`src/rtl/fixed_seq_multiplier.sv`:
```
`default_nettype none
// ============================================================================
//  Module   : fixed_seq_multiplier
//  Purpose  : Sequential signed Q16.16 multiplier. Operand magnitudes are
//             multiplied by a 32-step radix-2 shift-add into a 64-bit
//             accumulator. The Q16.16 result magnitude is truncated toward
//             zero, the sign is applied, and out-of-range results saturate
//             with an overflow flag.
//  Ports    : clk       - system clock, rising-edge active
//             rst       - synchronous active-high reset
//             start     - operation request, honoured only when idle
//             a, b      - Q16.16 signed operands, latched on acceptance
//             busy      - operation in flight
//             done      - one-cycle completion pulse
//             product   - Q16.16 signed result, held until the next done
//             overflow  - result was saturated, held with product
//  Revision : 1.0 - initial release
// ============================================================================
module fixed_seq_multiplier (
    input  logic        clk,
    input  logic        rst,
    input  logic        start,
    input  logic [31:0] a,
    input  logic [31:0] b,
    output logic        busy,
    output logic        done,
    output logic [31:0] product,
    output logic        overflow
);

    // ------------------------------------------------------------------
    // State encoding
    // ------------------------------------------------------------------
    localparam logic [1:0] S_IDLE   = 2'd0;
    localparam logic [1:0] S_RUN    = 2'd1;
    localparam logic [1:0] S_FINISH = 2'd2;

    localparam logic [4:0]  C_LAST_ITER = 5'd31;
    localparam logic [47:0] C_POS_LIMIT = 48'h0000_7FFF_FFFF;
    localparam logic [47:0] C_NEG_LIMIT = 48'h0000_8000_0000;
    localparam logic [31:0] C_POS_SAT   = 32'h7FFF_FFFF;
    localparam logic [31:0] C_NEG_SAT   = 32'h8000_0000;

    // ------------------------------------------------------------------
    // Registers and next-state values
    // ------------------------------------------------------------------
    logic [1:0]  state_q,    state_d;
    logic [63:0] mcand_q,    mcand_d;     // shifted multiplicand magnitude
    logic [31:0] mplier_q,   mplier_d;    // multiplier magnitude, LSB first
    logic [63:0] acc_q,      acc_d;       // full unsigned product magnitude
    logic [4:0]  cnt_q,      cnt_d;
    logic        sign_q,     sign_d;
    logic        done_q,     done_d;
    logic [31:0] product_q,  product_d;
    logic        overflow_q, overflow_d;

    // ------------------------------------------------------------------
    // FSM control strobes (driven by the output process)
    // ------------------------------------------------------------------
    logic w_load;     // accept a new operation
    logic w_step;     // perform one shift-add iteration
    logic w_commit;   // register the final result

    // ------------------------------------------------------------------
    // Operand magnitudes. The most negative value maps to 0x80000000,
    // which is its exact magnitude when read as unsigned.
    // ------------------------------------------------------------------
    logic [31:0] w_abs_a;
    logic [31:0] w_abs_b;

    assign w_abs_a = a[31] ? (~a + 32'd1) : a;
    assign w_abs_b = b[31] ? (~b + 32'd1) : b;

    // ------------------------------------------------------------------
    // Result formatting. Dropping the 16 fraction bits of the magnitude
    // truncates toward zero before the sign is applied.
    // ------------------------------------------------------------------
    logic [47:0] w_mag;
    logic [31:0] w_res;
    logic        w_ovf;
    logic        w_unused_frac;

    assign w_mag         = acc_q[63:16];
    assign w_unused_frac = ^acc_q[15:0];

    always_comb begin
        w_res = 32'd0;
        w_ovf = 1'b0;
        if (!sign_q) begin
            if (w_mag > C_POS_LIMIT) begin
                w_res = C_POS_SAT;
                w_ovf = 1'b1;
            end else begin
                w_res = w_mag[31:0];
            end
        end else begin
            // A magnitude of exactly 2^31 is representable as a negative
            // value; two's complement of 0x80000000 is itself.
            if (w_mag > C_NEG_LIMIT) begin
                w_res = C_NEG_SAT;
                w_ovf = 1'b1;
            end else begin
                w_res = ~w_mag[31:0] + 32'd1;
            end
        end
    end

    // ------------------------------------------------------------------
    // FSM process 1: state register
    // ------------------------------------------------------------------
    always_ff @(posedge clk) begin
        if (rst) begin
            state_q <= S_IDLE;
        end else begin
            state_q <= state_d;
        end
    end

    // ------------------------------------------------------------------
    // FSM process 2: next-state logic
    // ------------------------------------------------------------------
    always_comb begin
        state_d = state_q;
        case (state_q)
            S_IDLE: begin
                if (start) begin
                    state_d = S_RUN;
                end
            end
            S_RUN: begin
                if (cnt_q == C_LAST_ITER) begin
                    state_d = S_FINISH;
                end
            end
            S_FINISH: begin
                state_d = S_IDLE;
            end
            default: begin
                state_d = S_IDLE;
            end
        endcase
    end

    // ------------------------------------------------------------------
    // FSM process 3: outputs and datapath strobes
    // ------------------------------------------------------------------
    always_comb begin
        busy     = 1'b0;
        w_load   = 1'b0;
        w_step   = 1'b0;
        w_commit = 1'b0;
        case (state_q)
            S_IDLE: begin
                w_load = start;
            end
            S_RUN: begin
                busy   = 1'b1;
                w_step = 1'b1;
            end
            S_FINISH: begin
                busy     = 1'b1;
                w_commit = 1'b1;
            end
            default: begin
                busy = 1'b0;
            end
        endcase
    end

    // ------------------------------------------------------------------
    // Datapath next-state logic
    // ------------------------------------------------------------------
    always_comb begin
        mcand_d    = mcand_q;
        mplier_d   = mplier_q;
        acc_d      = acc_q;
        cnt_d      = cnt_q;
        sign_d     = sign_q;
        product_d  = product_q;
        overflow_d = overflow_q;
        done_d     = w_commit;

        if (w_load) begin
            mcand_d  = {32'd0, w_abs_a};
            mplier_d = w_abs_b;
            sign_d   = a[31] ^ b[31];
            acc_d    = 64'd0;
            cnt_d    = 5'd0;
        end else if (w_step) begin
            if (mplier_q[0]) begin
                acc_d = acc_q + mcand_q;
            end
            mcand_d  = mcand_q << 1;
            mplier_d = mplier_q >> 1;
            cnt_d    = cnt_q + 5'd1;
        end

        if (w_commit) begin
            product_d  = w_res;
            overflow_d = w_ovf;
        end
    end

    // ------------------------------------------------------------------
    // Datapath registers
    // ------------------------------------------------------------------
    always_ff @(posedge clk) begin
        if (rst) begin
            mcand_q    <= 64'd0;
            mplier_q   <= 32'd0;
            acc_q      <= 64'd0;
            cnt_q      <= 5'd0;
            sign_q     <= 1'b0;
            done_q     <= 1'b0;
            product_q  <= 32'd0;
            overflow_q <= 1'b0;
        end else begin
            mcand_q    <= mcand_d;
            mplier_q   <= mplier_d;
            acc_q      <= acc_d;
            cnt_q      <= cnt_d;
            sign_q     <= sign_d;
            done_q     <= done_d;
            product_q  <= product_d;
            overflow_q <= overflow_d;
        end
    end

    assign done     = done_q;
    assign product  = product_q;
    assign overflow = overflow_q;

endmodule
`default_nettype wire
```
`config.mk`:
```
export PLATFORM = asap7
export DESIGN_NAME = fixed_seq_multiplier
export DESIGN_NICKNAME = d
export VERILOG_FILES = /design/src/rtl/fixed_seq_multiplier.sv
export SDC_FILE = /design/constraint.sdc
export NUM_CORES = 1
export LEC_CHECK = 0
export ABC_AREA = 1
export BUFFER_PORTS_ARGS = -buffer_cell BUFx2_ASAP7_75t_R
export CAP_MARGIN = 20
export CORE_UTILIZATION = 48
export CORNER = BC
export DETAILED_ROUTE_END_ITERATION = 10
export PLACE_DENSITY = 0.7
export SLEW_MARGIN = 20
export SYNTH_ARGS = -nofsm -noshare
export SYNTH_HDL_FRONTEND = slang
export SYNTH_SLANG_ARGS = --single-unit
```
`constraint.sdc`:
```
# times in ps, capacitances in fF
create_clock -name clk -period 372 [get_ports clk]
set_input_delay 55.8 -clock clk [delete_from_list [all_inputs] [get_ports clk]]
set_output_delay 55.8 -clock clk [all_outputs]
set_load 10 [all_outputs]
```
==> metrics, run 1 <==
Ant. Diodes 0; TritonCTS Buffers 13; endpoints failing setup 0; f_max 3210 MHz; fillers 2941; post-synth cell types 41; Post-synth top cells INVx1 (341), AOI21x1 (295), NOR2x1 (240), AO21x1 (208), NAND2x1 (208); Worst R2R Path Depth 10; Sink Count 202; vias in the first global route 17900; Yosys warning total 1; Setup CP Type reg -> out; Min-Delay Endpoint mcand_q[0]; top_reg_cell synth DFFHQNx1; number of buffers and inverters on the critical path 3; period utilization 83.7%; Crit-path slowest cell DFFHQNx1; Hold Crit Start a[0]; RSZ-0062 raised after global routing no; Critical R2R Launch acc_q[17]; Final ANT Viol Nets 0; routability congestion estimate 0.622; simple-gate portion of the synthesized area 26.5%; Startpoint Class flop; flop-to-flop setup slack 93 ps; #FFs+latches synth 202; wire length per cell 2.24 um; most common cell in the netlist INVx1; Finished Cell Area between 200 and 300 um^2; Worst VDD drop 4.55 mV; Async SR Flop Fraction 0%; IO buf count 101; Sequential Power Share 40.8%; Critical R2R Capture product[2]; Die W 25.7 um; CP most frequent cell INVx1; Worst EP required 316 ps; critical path fanouts, max 12; Clock Root Buffer BUFx8; Final nets 2487; CP endpoint kind primary output; Worst Tran Pin Value 195 ps; first-pass GRT wire length 9.19 mm; CTS resizes 0; xor and xnor fraction of the mapped netlist area a little over 10%; critical path's top delay family buffers and inverters; worst skew pair latency 63 ps; initial detailed-routing violation count 282; PwrDens 8010 nW/um^2; DP HPWL 4.70 mm; setup TNS 0 ps; setup bufs post-CTS 0; Seq/Total Area, Yosys 21.8%; Final min period 311 ps; die area 662 um^2; top cell type's share of synthesized area between 20% and 30%; Vias 19300; largest area contributor in the netlist DFFHQNx1; buffer depth of the longest clock path 3; All-Layer GR Usage 10.5%; setup ws final 60.6 ps; Final Hold Fails 0; combinational share of power 29.1%; DRC Markers 0; fraction of layout cells with a size suffix above 1 28.3%; P_sw between 700 and 800 uW; crit-path max cell delay between 50 and 60 ps; Top Ports 102; Die Ht 25.7 um; final wirelength 5.82 mm; Leak Pwr around 190 nW; internal power 1.54 mW; Area contributors post-synth DFFHQNx1 (22%), AOI21x1 (13%), NOR2x1 (7.8%); P&R area growth vs syn 4.12%; Post-Route Skew around 6 ps; Slew HR 39.0%; largest family of logic cells by synthesized area compound AO/OA/AOI/OAI gates; Syn Area/Cell approximately 0.11 um^2; Clock H-tree levels 1; sw frac 31.7%; Syn Std Cell Area 270 um^2; worst hold stages 2; status finished clean; row cnt 87; adder-cell share of the synthesized area 1.92%; Clock power frac 30.1%; Placed Area 276 um^2; pin count of the biggest net entering global routing 63; worst path cell trace INVx1 > NOR2x2 > INVx1 > NAND2x1 > BUFx2; 1st-pass router iterations 4; Worst-path clk slew 13 ps; Compound-Gate Fraction of Synth Area 30.4%; Avg Vias per Cell approximately 7.4; pre-CTS WS 95.4 ps; Final Slew Violations 0; core area 557 um^2; CTS tree done; Hold/Removal Path Class in -> reg; cells after synthesis 2384; GRT overflow 0; Starting Density 48.6%; CP arrival approximately 260 ps; Syn Nets between 2000 and 2500; cts hold-fix bufs 0; count of max-cap constraint violations 0
==> metal layers <==
metal / GRT usage (%) / wire length, um
M4: 1.73 / 481
M6: 0 / 0
M3: 21.7 / 2880
M7: 0 / 0
M5: 1.27 / 103
M2: 25.8 / 2350
==> state kept, by name, summed over array words and instances (netlist names) <==
register / cells
mplier_q: 32
acc_q: 64
done: 1
state_q: 2
mcand_q: 64
overflow: 1
product: 32
cnt_q: 5
sign_q: 1
==> cell families after synthesis <==
family | Yosys count
fa+ha+maj | 39
compound gates | 772
xor+xnor | 171
simple gates | 739
buf+inv | 461
flops | 202
==> power groups by stage <==
| stage | Clock (mW) | Combinational (mW) | Sequential [mW] |
|---|---|---|---|
| after floorplan | 0 | 0.589 | 0.935 |
| after global placement | 0 | 0.650 | 0.946 |
| after detailed placement | 0 | 0.654 | 0.947 |
| after CTS | 0.684 | 0.655 | 0.922 |
| after global routing | 0.708 | 0.683 | 0.923 |
| final | 0.679 | 0.656 | 0.921 |
==> cells in the final DEF, fill, tap and decap left out, drive strengths merged <==
cell / n
AND3: 41
AND2: 110
OR3: 1
AND5: 1
NAND3: 30
OA211: 4
NAND2: 231
OAI21: 125
XOR2: 128
BUF: 143
AO32: 4
OR2: 29
NOR3: 11
AO22: 2
OA21: 131
AND4: 16
NOR2: 263
INV: 359
DFFHQN: 202
XNOR2: 43
MAJ: 38
AO21: 208
AOI21: 295
OR5: 1
OAI22: 1
AOI211: 2
FA: 1
OR4: 5
==> layout make-up <==
type	instances	area, um^2	share of cell area, %
repair buffers	122	9.49	3.37
multi-input cells	1721	187	66.4
inverters	359	16.1	5.73
clock buffers	21	5.09	1.81
well taps	174	5.07	1.80
flip-flops and latches	202	58.9	20.9
==> worst max-delay path by stage <==
| stage | cells past startpoint | slack, ps | to | start |
|---|---|---|---|---|
| after floorplan | 10 | 143 | acc_q[50] | acc_q[39] |
| after global placement | 10 | 100 | product[13] | acc_q[17] |
| after detailed placement | 10 | 95 | product[13] | acc_q[17] |
| after CTS | 5 | 57 | busy | state_q[1] |
| after global routing | 5 | 48 | busy | state_q[1] |
| final | 5 | 61 | busy | state_q[1] |
==> per-stage QoR <==
| step | power, mW | utilization (%) | hold WS [ps] | instances |
|---|---|---|---|---|
| 2_1_floorplan | 1.52 | - | 39.5 | 2384 |
| 3_3_place_gp | 1.60 | 49.6 | 40.5 | 2578 |
| 3_5_place_dp | 1.60 | 49.6 | 41.4 | 2578 |
| 4_1_cts | 2.26 | 50.6 | 11.4 | 2599 |
| 5_1_grt | 2.31 | 50.6 | 10.1 | 2599 |
| 6_report | 2.26 | 50.6 | 13.5 | 2599 |
(Power assumes the default switching activity.)
==> run 2, diff against run 1 <==
--- a/config.mk
+++ b/config.mk
@@ -11,7 +11,7 @@
 export CORE_UTILIZATION = 48
 export CORNER = BC
 export DETAILED_ROUTE_END_ITERATION = 10
-export PLACE_DENSITY = 0.7
+export PLACE_DENSITY = 0.72
 export SLEW_MARGIN = 20
 export SYNTH_ARGS = -nofsm -noshare
 export SYNTH_HDL_FRONTEND = slang
==> constraint.sdc (replaced) <==
# times in ps, capacitances in fF
create_clock -name clk -period 270 [get_ports clk]
set_input_delay 40.5 -clock clk [delete_from_list [all_inputs] [get_ports clk]]
set_output_delay 40.5 -clock clk [all_outputs]
set_load 10 [all_outputs]
==> metrics, run 2 (synthesized netlist as in run 1, its figures left out) <==
worst skew pair latency 64 ps; Avg Vias per Cell 7.49; TritonCTS Buffers 13; post-route insts no fill 2655; CP arrival between 200 and 250 ps; P&R area growth vs syn 6.09%; status finished clean; GRT overflow 0; row cnt 87; buffer depth of the longest clock path 3; initial detailed-routing violation count 259; f_max 3860 MHz; count of max-cap constraint violations 0; Vias 19900; Hold/Removal Path Class in -> reg; IO buf count 101; wire length per cell 2.22 um; 1st-pass router iterations 5; die area ~660 um^2; Final Hold Fails 0; CP endpoint kind primary output; Startpoint Class flop; Die W roughly 26 um; setup TNS 0 ps; critical path fanouts, max 6; M2 WL ~2.3 mm; Final nets 2544; Starting Density 48.6%; DRC Markers 0; All-Layer GR Usage about a tenth; Worst-path clk slew 14 ps; Top Ports between 100 and 150; number of buffers and inverters on the critical path 3; critical path's top delay family buffers and inverters; crit-path max cell delay 54 ps; most frequent cells in the layout INVx1 (337), AOI21x1 (295), NOR2x1 (238); worst path cell trace INVx2 > NOR2x1 > INVx1 > NAND2x1 > BUFx2; DP HPWL 4.81 mm; CTS tree done; endpoints failing setup 0; Leak Pwr ~200 nW; Final Power between 3 and 4 mW; Clock Root Buffer BUFx8; pre-CTS WS approximately 17 ps; Largest regs acc_q: 64 flops, mcand_q: 64 flops; Placed Area 282 um^2; Ant. Diodes 0; Clock H-tree levels 1; Fin Hold WS around 3.3 ps; leading cell type in the layout, fill and taps excluded INVx1; Slew HR 53.5%; Worst VDD drop between 6 and 7 mV; Worst EP required 230 ps; final wirelength 5.89 mm; Final min period between 200 and 300 ps; period utilization a little over nine tenths; Crit-path slowest cell DFFHQNx2; PwrDens 10900 nW/um^2; Finished Cell Area 287 um^2; Final ANT Viol Nets 0; vias in the first global route ~18000; routability congestion estimate 0.619; Post-Route Skew 5.83 ps; setup ws final 11.1 ps; dpl cells 2632; Setup CP Type reg -> out; M4 WL 507 um; core area around 560 um^2; Die Ht ~26 um; first-pass GRT wire length between 9 and 10 mm; fraction of layout cells with a size suffix above 1 30.0%; Worst Tran Pin Value 149 ps; RSZ-0062 raised after global routing no; Final Util 51.5%; Final Slew Violations 0; M3 wire length 2.99 mm; pin count of the biggest net entering global routing 59; Sink Count about 200
[run 2: layout make-up]
| type | count | area, um^2 |
|---|---|---|
| multi-input combinational | 1721 | 187 |
| fill | 2875 | 270 |
| clock inverter | 1 | 0.0729 |
| timing repair buffer | 179 | 15.0 |
| sequential | 202 | 58.9 |
| clock buffer | 19 | 4.81 |
| inverter | 359 | 16.2 |
| tap | 174 | 5.07 |
[run 2: worst reg2reg max path: cells and delay by family, from the launching register on]
kind	cells	stage delay [ps]
AOI/OAI and AO/OA	3	59
buffers and inverters	1	26
DFF	1	54
and+or+nand+nor	6	107
[run 2: metal layers]
layer / part of all wire, % / GRT usage, % / vias to the layer above
M1: - / - / 7814
M2: 39 / 25.7 / 10900
M3: 51 / 22.4 / 1048
M4: 8.6 / 1.64 / 84
M5: 1.4 / 0.995 / 0
M6: 0 / 0 / 0
M7: 0 / 0 / -
[run 2: what timing repair did]
item,CTS,global route
hold buffers,2,0
gates resized for setup,1,2
setup endpoints to repair,1,1
hold endpoints to repair,2,0
gates cloned,0,0
setup buffers,1,0
[run 2: where the power goes]
group	leakage, nW	switching, mW	internal [mW]
logic	158	0.524	0.424
registers	33.1	0.0526	1.20
clock network	4.77	0.415	0.498
total	196	0.991	2.13
[run 2: final timing paths]
kind | slack [ps] | startpoint | depth (start not counted) | endpoint
worst max-delay path | 11 | state_q[0] | 5 | busy
worst min-delay path | 3 | rst | 2 | mplier_q[1]
worst max register to register | 14 | acc_q[25] | 10 | product[30]
worst min register to register | 41 | cnt_q[1] | 1 | cnt_q[1]
